===== config.mk =====
export PLATFORM = asap7
export DESIGN_NAME = three_bcd_down_counter
export DESIGN_NICKNAME = d
export VERILOG_FILES = /design/src/rtl/three_bcd_down_counter.sv
export SDC_FILE = /design/constraint.sdc
export NUM_CORES = 1
export LEC_CHECK = 0
export ABC_AREA = 1
export BUFFER_PORTS_ARGS = -buffer_cell BUFx4_ASAP7_75t_R
export CAP_MARGIN = 20
export CORE_MARGIN = 2
export CORE_UTILIZATION = 56
export CORNER = BC
export CTS_CLUSTER_DIAMETER = 15
export CTS_CLUSTER_SIZE = 8
export DETAILED_ROUTE_END_ITERATION = 7
export HOLD_SLACK_MARGIN = 10.0
export PLACE_DENSITY = 0.86
export SYNTH_ARGS = -nofsm -noshare
export SYNTH_HDL_FRONTEND = slang
export SYNTH_SLANG_ARGS = --single-unit

===== constraint.sdc =====
# times in ps, capacitances in fF
create_clock -name clk -period 200 [get_ports clk]
set_input_delay 30 -clock clk [delete_from_list [all_inputs] [get_ports clk]]
set_output_delay 30 -clock clk [all_outputs]
set_load 1 [all_outputs]

===== src/rtl/three_bcd_down_counter.sv =====
// ---------------------------------------------------------------------------
// three_bcd_down_counter
//
// Registered 3-digit packed-BCD down-counter. It is the decrementing
// counterpart of the three-digit BCD incrementor, and its load port accepts
// that block's output format unchanged.
//
// Parameters
//   WRAP  1: decrementing 000 gives 999.  0: the count saturates at 000.
//
// Ports
//   clk   in   1   rising-edge clock
//   rst   in   1   synchronous, active-high reset
//   load  in   1   parallel-load strobe (priority over en)
//   A     in  12   load value, packed BCD {hundreds, tens, units}
//   en    in   1   decrement enable
//   out   out 12   current count, packed BCD, same digit order as A
//   V     out  1   underflow pulse (borrow out of the hundreds digit)
//   zero  out  1   high while out == 000
//   err   out  1   pulse for a load rejected because A held a non-BCD nibble
//
// Per-cycle priority: rst > load > en > hold. Every output is registered.
// ---------------------------------------------------------------------------
module three_bcd_down_counter #(
  parameter bit WRAP = 1'b1
) (
  input  logic        clk,
  input  logic        rst,
  input  logic        load,
  input  logic [11:0] A,
  input  logic        en,
  output logic [11:0] out,
  output logic        V,
  output logic        zero,
  output logic        err
);

  // A nibble is a legal BCD digit when it is 0..9.
  function automatic logic digit_ok(input logic [3:0] d);
    return (d <= 4'd9);
  endfunction

  // The whole packed word is legal only when all three digits are.
  function automatic logic bcd_ok(input logic [11:0] v);
    return digit_ok(v[11:8]) & digit_ok(v[7:4]) & digit_ok(v[3:0]);
  endfunction

  // One digit of the borrow chain: returns {borrow_out, new_digit}.
  // A digit only moves when the stage below it borrows.
  function automatic logic [4:0] digit_dec(input logic [3:0] d,
                                           input logic       borrow_in);
    logic [4:0] r;
    if (!borrow_in) begin
      r = {1'b0, d};
    end else if (d == 4'd0) begin
      r = {1'b1, 4'd9};
    end else begin
      r = {1'b0, d - 4'd1};
    end
    return r;
  endfunction

  // Full three-digit decrement: returns {borrow_out_of_hundreds, new_value}.
  function automatic logic [12:0] bcd_dec(input logic [11:0] v);
    logic [4:0] u;
    logic [4:0] t;
    logic [4:0] h;
    u = digit_dec(v[3:0],  1'b1);
    t = digit_dec(v[7:4],  u[4]);
    h = digit_dec(v[11:8], t[4]);
    return {h[4], h[3:0], t[3:0], u[3:0]};
  endfunction

  logic [11:0] count_r;
  logic        v_r;
  logic        zero_r;
  logic        err_r;

  logic [11:0] count_next_s;
  logic        v_next_s;
  logic        err_next_s;
  logic [12:0] dec_s;

  assign dec_s = bcd_dec(count_r);

  // Next-state selection: load beats en, en beats hold.
  always_comb begin
    count_next_s = count_r;
    v_next_s     = 1'b0;
    err_next_s   = 1'b0;
    if (load) begin
      // A rejected load leaves the count alone and also swallows en.
      if (bcd_ok(A)) begin
        count_next_s = A;
      end else begin
        err_next_s = 1'b1;
      end
    end else if (en) begin
      if (dec_s[12]) begin
        // Borrow out of hundreds only happens from 000.
        v_next_s = 1'b1;
        if (WRAP) begin
          count_next_s = 12'h999;
        end else begin
          count_next_s = 12'h000;
        end
      end else begin
        count_next_s = dec_s[11:0];
      end
    end else begin
      count_next_s = count_r;
    end
  end

  // State and flag registers; zero is derived from the next count so it
  // always matches out in the same cycle.
  always_ff @(posedge clk) begin
    if (rst) begin
      count_r <= 12'h000;
      v_r     <= 1'b0;
      zero_r  <= 1'b1;
      err_r   <= 1'b0;
    end else begin
      count_r <= count_next_s;
      v_r     <= v_next_s;
      zero_r  <= (count_next_s == 12'h000);
      err_r   <= err_next_s;
    end
  end

  assign out  = count_r;
  assign V    = v_r;
  assign zero = zero_r;
  assign err  = err_r;

endmodule


## Yosys cells after proc, flatten, opt, wreduce, memory -nomap -nowiden

Cells that the tools add are included.

- Register bits: 15
- Input bits: 16
- Output and inout bits: 15
- Logic and storage cells: 31

- $add $sub $neg: 3
- Magnitude comparators: 3
- Multiplexer cells: 11
- Bitwise gates (word level): 4
- Reduce and logical (&&, ||, !) cells: 6

Operators by type and width:

| cell | count |
|---|---|
| two-way mux 12 bit | 4 |
| two-way mux 5 bit | 5 |
| less-or-equal comparator 4 bit, second input constant | 3 |
| logical NOT 12 bit | 1 |
| logical NOT 4 bit | 3 |
| subtractor 4 x 1 -> 4 bit, second input constant | 3 |
| OR reduction 3 bit | 1 |
| bitwise AND 1 bit | 2 |
| two-way mux 1 bit | 2 |
| inverter 1 bit | 2 |
| OR reduction 2 bit | 1 |

## Longest topological paths before layout

Gate-level depths: netlist of run 1.

- Depth after elaboration: 8
- Gate-level depth with buffers: 11
- Gate-level depth less buffers: 10

## Worst setup path after synthesis of run 1

OpenSTA, ideal clock, no wires.

- Path kind: register to register
- Start point: register count_r[5], in the netlist out[5]
- End point: register zero_r, in the netlist zero
- Library setup time: 11.6 ps
- Arrival time: 178.5 ps
- Required time: 188.4 ps
- Slack: 9.9 ps
- Stages on the path, launching flop included: 11
- Path buffers: 0
- Period minus slack after synthesis: 190.1 ps
- Cells stage by stage: DFFHQNx1 NAND2x2 NOR2x2 INVx2 NOR2x2 NOR2x1 NOR2x1 OAI21x1 NOR2x1 NAND2x1 OAI21x1

- Word-level cells in the longest chain between the ends: 8
- Elaborated cells on any way between the ends: 10
- Classes of those cells: 1 x add/sub; 7 x mux; 2 x reduce/logical

Ends and longest elaborated chain:

| item | RTL line | RTL |
|---|---|---|
| start: declaration | 74 | `logic [11:0] count_r;` |
| start signal: assignment | 124 | `count_r <= count_next_s;` |
| parallel branches: the longest is 6 deep, another holds subtractor 4 x 1 -> 4 bit | -- |  |
| two-way mux 12 bit (*) | 91 | `if (load) begin` |
| logical NOT 12 bit (*) | 126 | `zero_r <= (count_next_s == 12'h000);` |
| end signal: assignment | 126 |  |
| end: declaration | 76 | `logic zero_r;` |

Mark *: on every way between the ends.
A chain may end at the register's enable or synchronous reset.

## Worst setup path in the final report of run 1

- Start point: register count_r[1], in the netlist out[1]
- End point: register zero_r, in the netlist zero

- Word-level cells in the longest chain between the ends: 8
- Elaborated cells on any way between the ends: 10
- Classes of those cells: 1 x add/sub; 7 x mux; 2 x reduce/logical

Ends and longest elaborated chain:

| item | RTL line |
|---|---|
| parallel branches: the longest is 6 deep, another holds subtractor 4 x 1 -> 4 bit | -- |
| two-way mux 12 bit (*) | 91 |
| logical NOT 12 bit (*) | 126 |

Marked as above.

==> summary by stage, run 1 <==
STA
The slew of the pin with the lowest slew margin is 63.9 ps. The post-route clock skew is 2.28 ps. The number of setup violations in the final report is 0. The total count of hold-check failures in the final report is 0. The top achievable clock speed is 5160 MHz. The count of final max-slew check failures is 0. The clock period minus final worst setup slack is 194 ps. The final cycle utilization of the critical path is 96.9%.

The worst pin sits at a relative slew slack of 80.0%.

Finish
The total of fill cells in the finished design is 173. The count of antenna diodes in the layout is 0. The fraction of final layout cells sized beyond drive strength 1 is 34.6%.

Summing all multi-input logic gate instances after layout gives 13.5 µm². Cells fill 76.1% of the core in the end. The final standard cell area without fillers is 25.2 µm². Leaving out fill and tap cells, the most frequent cells in the layout are BUFx4_ASAP7_75t_R (30), INVx1_ASAP7_75t_R (27), NOR2x1_ASAP7_75t_R (24). The area growth from synthesis to layout is 28.1%. The commonest non-fill, non-tap cell in the layout is BUFx4_ASAP7_75t_R. Summing all flip-flop and latch instances after layout gives 4.39 µm².

The layout net count is 234.

Global routing
After global routing the overflow that remains totals 0. The wire length of the first global-routing pass is 718 µm. Global routing consumed, over all layers together, 5.58% of the routing resources. The via count of the first global-routing pass is 1546. The largest net degree at the start of global routing is 14.

Yosys
After synthesis, the cell types taking the most area are DFFHQNx1_ASAP7_75t_R (22%), OAI21x1_ASAP7_75t_R (14%), NOR2x1_ASAP7_75t_R (11%), AOI21x1_ASAP7_75t_R (9.5%), NAND2x1_ASAP7_75t_R (9.3%). Synthesis produced a netlist whose cell count is 173. The total number of yosys warnings is 1. The synthesized area per cell is 0.114 µm². Summed over all instances, the cell type with the most area after synthesis is DFFHQNx1_ASAP7_75t_R. The flop and latch count out of synthesis is 15. The number of nets in the synthesized netlist is 189. After synthesis, flip-flops and latches occupy 22.3% of the total area. In this run the biggest area consumer among cell types represents 22.3% of the synthesized area. The unique cell type count in the Yosys netlist is 22. The mapped netlist covers 19.7 µm².

Clock tree
Clock-pin slew was measured on the worst setup and hold paths at 21 ps. The H-tree level count is 1. The tree built by TritonCTS fans out to 15 sinks. The later pin in the worst-skew pair is clocked with a latency of 33 ps.

The quantity of hold-fixing buffers added after cts is 0. The buffer depth of the longest clock path is 2. The number of clock buffers added by TritonCTS is 3.

The clock tree root driver cell is BUFx2_ASAP7_75t_R. The clock tree from TritonCTS is done.

Power
The analysis attributes to cell leakage a power of 15.3 nW. The ratio of total power to cell area is 16400 nW/µm². VDD sags by at most 8.95 mV.

Drt
The DRC violation count after routing is 0. In this run the remaining antenna-violating nets after routing total 0. The number of iterations in the first detailed-routing pass is 2. After detailed routing, the total wire length is 442 µm.

Dividing the detail-routed wire length by the instance count gives 1.71 µm. The violation count after the first detailed-route iteration is 24. The post-detailed-route via-to-cell ratio is 6.21. The routed layout has 1608 vias.

Critical path
The startpoint of the worst register-to-register path is out[1]. Walking the worst path, the cells encountered are NAND2x1 -> NOR2x2 -> NAND2x2 -> BUFx3 -> OAI21x1 -> NAND2x1 -> OAI21x1 -> NOR3x1 -> NAND2x1 -> OAI21x1. Data on the critical path is required at its endpoint by 225 ps. The worst setup path is captured at a flop. STA puts the critical path data arrival time at 219 ps.

The kind of critical path is reg -> reg. The highest cell delay on the worst timing path is 45 ps. The kind of start point of the critical path is a flop. The launch point of the critical path is out[1]. The slowest library cell on the worst path is DFFHQNx1_ASAP7_75t_R. The worst-path maximum fanout is 6.

Floorplan
The die width is 9.92 µm. The overall die height is 9.92 µm. The site row count is 21.

The count of boundary I/O pins is 31. The area of the core is 33.1 µm². The die covers 98.5 µm². The initial cell density of the core is 59.4%.

Place
At the end of routability-driven placement, the weighted congestion stood at 0.504. The count of buffers from port buffering is 30. The placed instances occupy a cell area of 24.4 µm². Summed over all nets, the half-perimeter wirelength after detailed placement is 370 µm.

Min path
In this run the worst hold path is classified as in -> reg. The worst hold path begins at rst.

Outcome
The run finished with clean final reports.

Flow run
Across the run, the number of max-cap violations was 0.
synth_stat cells:
library cell / count
AND2x2_ASAP7_75t_R: 7
AND3x1_ASAP7_75t_R: 4
AND4x1_ASAP7_75t_R: 1
AO21x1_ASAP7_75t_R: 3
AOI21x1_ASAP7_75t_R: 16
BUFx2_ASAP7_75t_R: 4
BUFx3_ASAP7_75t_R: 1
BUFx6f_ASAP7_75t_R: 1
DFFHQNx1_ASAP7_75t_R: 15
INVx1_ASAP7_75t_R: 27
INVx2_ASAP7_75t_R: 2
NAND2x1_ASAP7_75t_R: 21
NAND2x2_ASAP7_75t_R: 4
NAND3x1_ASAP7_75t_R: 3
NAND3x2_ASAP7_75t_R: 1
NOR2x1_ASAP7_75t_R: 24
NOR2x2_ASAP7_75t_R: 6
NOR3x1_ASAP7_75t_R: 6
OA21x2_ASAP7_75t_R: 2
OAI21x1_ASAP7_75t_R: 23
OR2x2_ASAP7_75t_R: 1
XOR2x2_ASAP7_75t_R: 1
worst paths after layout:
kind	to	slack [ps]	depth (start not counted)
min reg2reg	out[4]	62	2
max	zero	6	10
min	out[2]	14	2
max reg2reg	zero	6	10
timing repair:
action,in CTS,in global routing
setup buffers,0,5
endpoints found under the setup margin,0,1
resized for setup,0,1
cell families (layout without fill, tap and decap cells):
group	Yosys count	count (layout)	synth area share, %
simple gates	78	78	42.1
compound gates	44	44	25.5
buf+inv	35	79	9.27
flops	15	15	22.3
xor+xnor	1	1	0.816
area by class of cell:
| cell class | instances | share of cell area [%] |
|---|---|---|
| inverter | 29 | 5.15 |
| sequential | 15 | 17.4 |
| tap | 42 | 4.86 |
| clock buffer | 4 | 1.16 |
| multi-input combinational | 123 | 53.4 |
| timing repair buffer | 46 | 18.0 |
per-stage QoR:
step / instances / hold WS (ps) / total power [mW] / TNS, ps / setup WS (ps)
floorplan: 173 / 41.9 / 0.291 / 0 / 9.87
global placement: 250 / 51.7 / 0.340 / 0 / 5.29
detailed placement: 250 / 52.3 / 0.344 / 0 / 2.98
CTS: 254 / 14.6 / 0.407 / 0 / 7.90
global route: 259 / 12.5 / 0.427 / -1.21 / -1.21
finish: 259 / 14.1 / 0.413 / 0 / 6.12
metal layers:
layer | wire, µm | vias up | track usage, %
M1 | - | 630 | -
M2 | 155 | 851 | 11.1
M3 | 228 | 103 | 11.8
M4 | 36 | 24 | 1.84
M5 | 21 | 0 | 2.29
M6 | 0 | 0 | 0
M7 | 0 | - | 0
sequential cells by signal (all words and copies together), names as in the netlist:
register and count:
out 12, err 1, zero 1, V 1
where the power goes:
| group | internal [mW] | switching, mW | total [mW] |
|---|---|---|---|
| combinational | 0.0895 | 0.120 | 0.210 |
| sequential | 0.125 | 0.0105 | 0.136 |
| clock | 0.0267 | 0.0403 | 0.0670 |
critical path, delay by kind of cell, from the launching register on:
kind                   cells  cell delay, ps
AO/OA/AOI/OAI              3              29
AND/OR/NAND/NOR            6              89
buffers and inverters      1              19
flip-flops                 1              45
Power figures use the tool's default switching activity.
==> run 2: changes to the inputs <==
Settings changed: BUFFER_PORTS_ARGS -buffer_cell BUFx4_ASAP7_75t_R to -buffer_cell BUFx2_ASAP7_75t_R.
==> summary by stage, run 2 (synthesized netlist as in run 1, its figures left out) <==
Drt
Dividing the detail-routed wire length by the instance count gives 1.67 µm. The remaining antenna violation count after routing is 0. Detailed routing placed a total of 36 µm of wire on M4. After detailed routing, the wire length on M2 is 149 µm. The DRC violation count after routing is 0. In this run, the number of DRC markers left after iteration 0 of detailed routing was 8. Wire segments on M3 add up to 219 µm in the final route.

Wires add up to 422 µm. The final route contains 1498 vias. The post-detailed-route via-to-cell ratio is 5.92. The number of iterations in the first detailed-routing pass is 2.

Place
In this run the tool buffered the top-level ports with 30 buffer cells. The estimated wirelength of the detail-placed design is 363 µm. Routability-driven placement finished with a final weighted congestion of 0.503.

Clock tree
The clock slew seen by the registers of the worst setup and hold paths is 20 ps. The clock passes through at most 2 buffers. The clock net sink count is 15. The number of buffers inserted during clock tree synthesis is 3. The clock tree from TritonCTS is done. In this run the number of H-tree levels came out at 1. For the worst-skew pair, the clock arrives at the later sink with an insertion delay of 32 ps.

The clock tree root driver cell is BUFx2_ASAP7_75t_R.

STA
The total count of hold-check failures in the final report is 0. The slew of the pin with the lowest slew margin is 69.5 ps. The final cycle utilization of the critical path is 96.0%. The worst path needs 192 ps of the cycle, external delays included.

Hold timing on the final database bottoms out at a slack of 16.4 ps. Timing would allow up to 5210 MHz. Measured against its own limit, the worst slew margin works out to 78.3%. The post-route clock skew is 2.41 ps. The count of final max-slew check failures came to 0.

Summed over all failing endpoints, the final setup total negative slack is 0 ps. The number of setup violations in the final report is 0. Setup repair after global routing left no endpoint under its margin.

Floorplan
The area of the core is 33.1 µm². The die covers 98.5 µm². The die width is 9.92 µm. The site row count is 21. Pin placement for this block handled 31 I/O pins.

Once the floorplan was initialized, standard cells occupied 59.4% of the core. The overall die height is 9.92 µm.

Finish
The flip-flop and latch area is 4.39 µm². The multi-input combinational cell area is 13.5 µm². Compared with the post-synthesis result, the final layout area differs by 20.7%. Leaving out fill and tap cells, the most frequent cell in the layout is BUFx2_ASAP7_75t_R. The layout net count is 228.

The library cells used most frequently in the layout, excluding fill and tap cells, are BUFx2_ASAP7_75t_R (34), INVx1_ASAP7_75t_R (27), NOR2x1_ASAP7_75t_R (24). The flip-flop count of the largest register after layout is 12. Counting the fill cells in the layout gives 179.

The count of antenna diodes in the layout is 0. The fraction of final layout cells sized beyond drive strength 1 is 32.7%.

Power
Power spread over the standard cell area amounts to 16500 nW/µm². The peak supply drop is 8.65 mV. Summed over all cells, the static leakage comes to 13.7 nW.

Flow run
Across the run, the number of max-cap violations was 0.

Critical path
STA classifies the critical path endpoint as a flop. The kind of start point of the critical path is a flop. The slowest library cell on the worst path is DFFHQNx2_ASAP7_75t_R. Walking the worst path, the cells encountered are NAND2x2 -> NOR2x2 -> NAND2x2 -> NOR2x2 -> NOR2x1 -> NOR2x1 -> OAI21x1 -> NOR2x1 -> NAND2x1 -> OAI21x1. The kind of critical path is reg -> reg. The required time of the critical path is 232 ps.

The highest cell delay on the worst timing path is 52 ps. The worst-path maximum fanout is 6. The most common cell type on the critical path is NOR2x1_ASAP7_75t_R. The worst endpoint data arrival time is 224 ps.

Global routing
After global routing the overflow that remains totals 0. The wire length of the first global-routing pass is 700 µm. The via count of the first global-routing pass is 1488. In the global route stage, overall resource usage came out at 5.45%. Entering global routing, the biggest net connects 16 pins.

Min path
The worst min-delay path class is in -> reg.

Outcome
The run finished with clean final reports.
[run 2: cell type report]
class | instances | share of cell area [%]
clock buffers | 4 | 1.23
inverters | 29 | 5.47
multi-input cells | 123 | 56.7
flip-flops and latches | 15 | 18.5
well taps | 42 | 5.16
repair buffers | 40 | 12.9
[run 2: worst paths after layout]
| path | startpoint | end | slack (ps) | cells past startpoint |
|---|---|---|---|---|
| worst max-delay path | out[0] | zero | 8 | 10 |
| worst min-delay path | rst | out[1] | 16 | 2 |
| worst max register to register | out[0] | zero | 8 | 10 |
| worst min register to register | out[11] | V | 61 | 2 |
[run 2: worst max-delay path: cells and delay by family, from the launching register on]
kind               cells  cell delay, ps
DFF                    1              52
AOI/OAI and AO/OA      2              20
and+or+nand+nor        8             115
[run 2: repair_timing]
item | CTS | global route
endpoints found under the hold margin | 0 | 0
setup buffers | 0 | 0
resized for setup | 0 | 1
hold buffers | 0 | 0
setup endpoints to repair | 0 | 1
[run 2: report_power, final]
| group | internal (mW) | switching (mW) |
|---|---|---|
| Sequential | 0.125 | 0.0118 |
| Combinational | 0.0730 | 0.116 |
| Clock | 0.0267 | 0.0381 |
| Total | 0.225 | 0.166 |
[run 2: per-layer routing]
metal	global-route usage [%]	vias up	part of all wire, %
M2	10.9	781	35
M7	0	-	0
M1	-	618	-
M3	11.7	79	52
M6	0	0	0
M5	1.83	0	3.8
M4	1.97	20	8.5
[run 2: per-stage QoR]
step	area, µm²	worst slack (ps)	utilization (%)	total power [mW]	instances
floorplan	19.7	9.87	-	0.291	173
global placement	23.4	4.65	70.8	0.328	249
detailed placement	23.4	2.64	70.8	0.331	249
CTS	23.7	7.68	71.7	0.393	253
global route	23.7	0.470	71.7	0.406	253
finish	23.7	8.08	71.7	0.391	253
==> run 3: changes to the inputs <==
Settings changed: MAX_ROUTING_LAYER set to M5.
==> summary by stage, run 3 (synthesized netlist as in run 1, its figures left out) <==
Floorplan
The count of boundary I/O pins is 31. The floorplan has 21 rows. The overall die height is 9.92 µm. The initial utilization of the core area, before any placement, comes to 59.4%. The floorplan step defined a die boundary enclosing 98.5 µm². The die is 9.92 µm wide. The area of the core is 33.1 µm².

Critical path
The worst register-to-register path ends at zero. In this run the critical register-to-register path is launched from out[0]. The worst reg-to-reg setup slack is 5 ps. The kind of critical path is reg -> reg. The worst endpoint data arrival time is 226 ps. The worst-path maximum fanout is 6. At the worst endpoint, the required time is 231 ps. The highest cell delay on the worst timing path is 51 ps.

The signal on the critical path passes through NAND2x2 -> NOR2x2 -> NAND2x2 -> NOR2x2 -> NOR2x1 -> NOR2x1 -> OAI21x1 -> NOR2x1 -> NAND2x1 -> OAI21x1. The slowest stage of the critical path is the DFFHQNx2_ASAP7_75t_R cell. The path depth of the worst reg2reg path is 10. The most common cell type on the critical path is NOR2x1_ASAP7_75t_R. The kind of start point of the critical path is a flop.

STA classifies the critical path endpoint as a flop.

STA
The total count of hold-check failures in the final report was 0. The final cycle utilization of the critical path is 97.7%. The post-route clock skew is 2.44 ps.

The count of final max-slew check failures is 0. Timing would allow up to 5120 MHz. In this run the tightest slew margin relative to its limit is 83.6%. On the final layout, the worst hold slack is 15.5 ps. The number of setup violations in the final report is 0. The slew of the pin with the lowest slew margin is 52.5 ps.

Subtracting the final worst setup slack from the clock period gives 195 ps.

Clock tree
For the worst-skew pair, the clock arrives at the later sink with an insertion delay of 33 ps. The clock slew seen by the registers of the worst setup and hold paths is 21 ps. The H-tree level count is 1.

Counting along the longest clock path gives a buffer depth of 2. TritonCTS built the clock tree. The number of buffers inserted during clock tree synthesis is 3. The quantity of hold-fixing buffers added after cts is 0. The tree built by TritonCTS fans out to 15 sinks. The tree is rooted in a BUFx2_ASAP7_75t_R.

Global routing
Entering global routing, the biggest net connects 12 pins. The via count of the first global-routing pass came to 1550. The leftover overflow at the end of global routing is 0. The first global-routing pass estimated 736 µm of wire. The combined global-route utilization of all metal layers is 7.55%.

Outcome
The flow ran to the end, and the final reports show no timing, DRC or antenna violations.

Drt
The number of iterations in the first detailed-routing pass is 2. The detailed router finished its first iteration with 26 violations. Dividing the detail-routed wire length by the instance count gives 1.75 µm. The final layout contains routed wiring with a total length of 451 µm.

In this run the remaining antenna-violating nets after routing total 0. After detailed routing, the number of remaining DRC violations is 0. The count of vias placed by the detailed router is 1543. After detailed routing, the number of vias per cell comes to 6.00.

Min path
For hold timing, the worst endpoint is out[1]. The worst min-delay path class is in -> reg. The source of the worst hold timing path is rst. The worst hold path cell count is 2.

Finish
The library cells used most frequently in the layout, excluding fill and tap cells, are BUFx2_ASAP7_75t_R (34), INVx1_ASAP7_75t_R (27), NOR2x1_ASAP7_75t_R (24). The flip-flop count of the largest register after layout is 12. The fraction of final layout cells sized beyond drive strength 1 is 34.0%. The final cell utilization of the core is 73.0%.

The count of antenna diodes in the layout is 0. The area growth from synthesis to layout is 22.8%. The commonest non-fill, non-tap cell in the layout is BUFx2_ASAP7_75t_R. Counting the fill cells in the layout gives 197. The net count of the finished layout is 232.

Place
The placer's final routability congestion estimate is 0.556. The estimated wirelength of the detail-placed design is 389 µm. The count of buffers from port buffering is 30.

Power
The share of total power in sequential cells is 34.4%. The ratio of total power to cell area is 16500 nW/µm². The internal power component is 229 µW. Summed over all nets, the switching power comes to 169 µW. The switching part of the total is 42.5%. The relative contribution of the clock network to total power is 16.4%. The leakage power is 14.2 nW. Of the total power, combinational logic draws 49.2%. The worst-case IR drop observed on VDD is 8.47 mV.

Flow run
The number of maximum-capacitance violations is 0.
-- run 3: cell types whose count changed in the layout (fill, tap and decap cells not counted), sizes merged --
cell  before  now
BUF       44   48
-- run 3: critical path, delay by kind of cell, from the launching register on --
kind / cells / cell delay (ps)
flip-flops: 1 / 51
AO/OA/AOI/OAI: 2 / 20
AND/OR/NAND/NOR: 8 / 119
-- run 3: what timing repair did --
action,CTS,global route
resized for setup,0,1
endpoints found under the setup margin,0,1
setup buffers,0,2
-- run 3: power by group through the flow --
stage / sequential (mW) / clock (mW) / combinational (mW)
after global placement: 0.141 / 0 / 0.189
final: 0.137 / 0.0651 / 0.196
after floorplan: 0.140 / 0 / 0.151
after CTS: 0.137 / 0.0651 / 0.193
after global routing: 0.137 / 0.0692 / 0.204
after detailed placement: 0.141 / 0 / 0.193
-- run 3: layer usage --
metal  global-route usage (%)  vias up  wire, µm
M2                       11.3      799       153
M7                          -        -         0
M5                       2.08        0        22
M3                       12.5       98       232
M1                          -      626         -
M6                          -        0         0
M4                       2.05       20        43
-- run 3: how the worst max path moves through the flow --
stage,startpoint,to,cells past startpoint
global route,out[0],zero,10
CTS,out[0],zero,10
finish,out[0],zero,10
global placement,out[0],zero,10
floorplan,out[5],zero,10
detailed placement,out[0],zero,10
-- run 3: per-stage QoR --
step | instance area, µm² | power, mW | std cells | setup TNS, ps | worst slack (ps)
global placement | 23.6 | 0.330 | 251 | 0 | 5.22
floorplan | 19.7 | 0.291 | 173 | 0 | 9.87
CTS | 23.9 | 0.396 | 255 | 0 | 4.09
finish | 24.1 | 0.398 | 257 | 0 | 4.53
global route | 24.1 | 0.411 | 257 | -1.61 | -1.61
detailed placement | 23.6 | 0.334 | 251 | 0 | 1.86
-- run 3: final cells by class --
| class | instances | area [µm²] | area share, % |
|---|---|---|---|
| clock buffers | 4 | 0.292 | 1.21 |
| inverters | 29 | 1.30 | 5.38 |
| repair buffers | 44 | 3.47 | 14.4 |
| flip-flops and latches | 15 | 4.39 | 18.2 |
| well taps | 42 | 1.22 | 5.08 |
| multi-input cells | 123 | 13.5 | 55.8 |
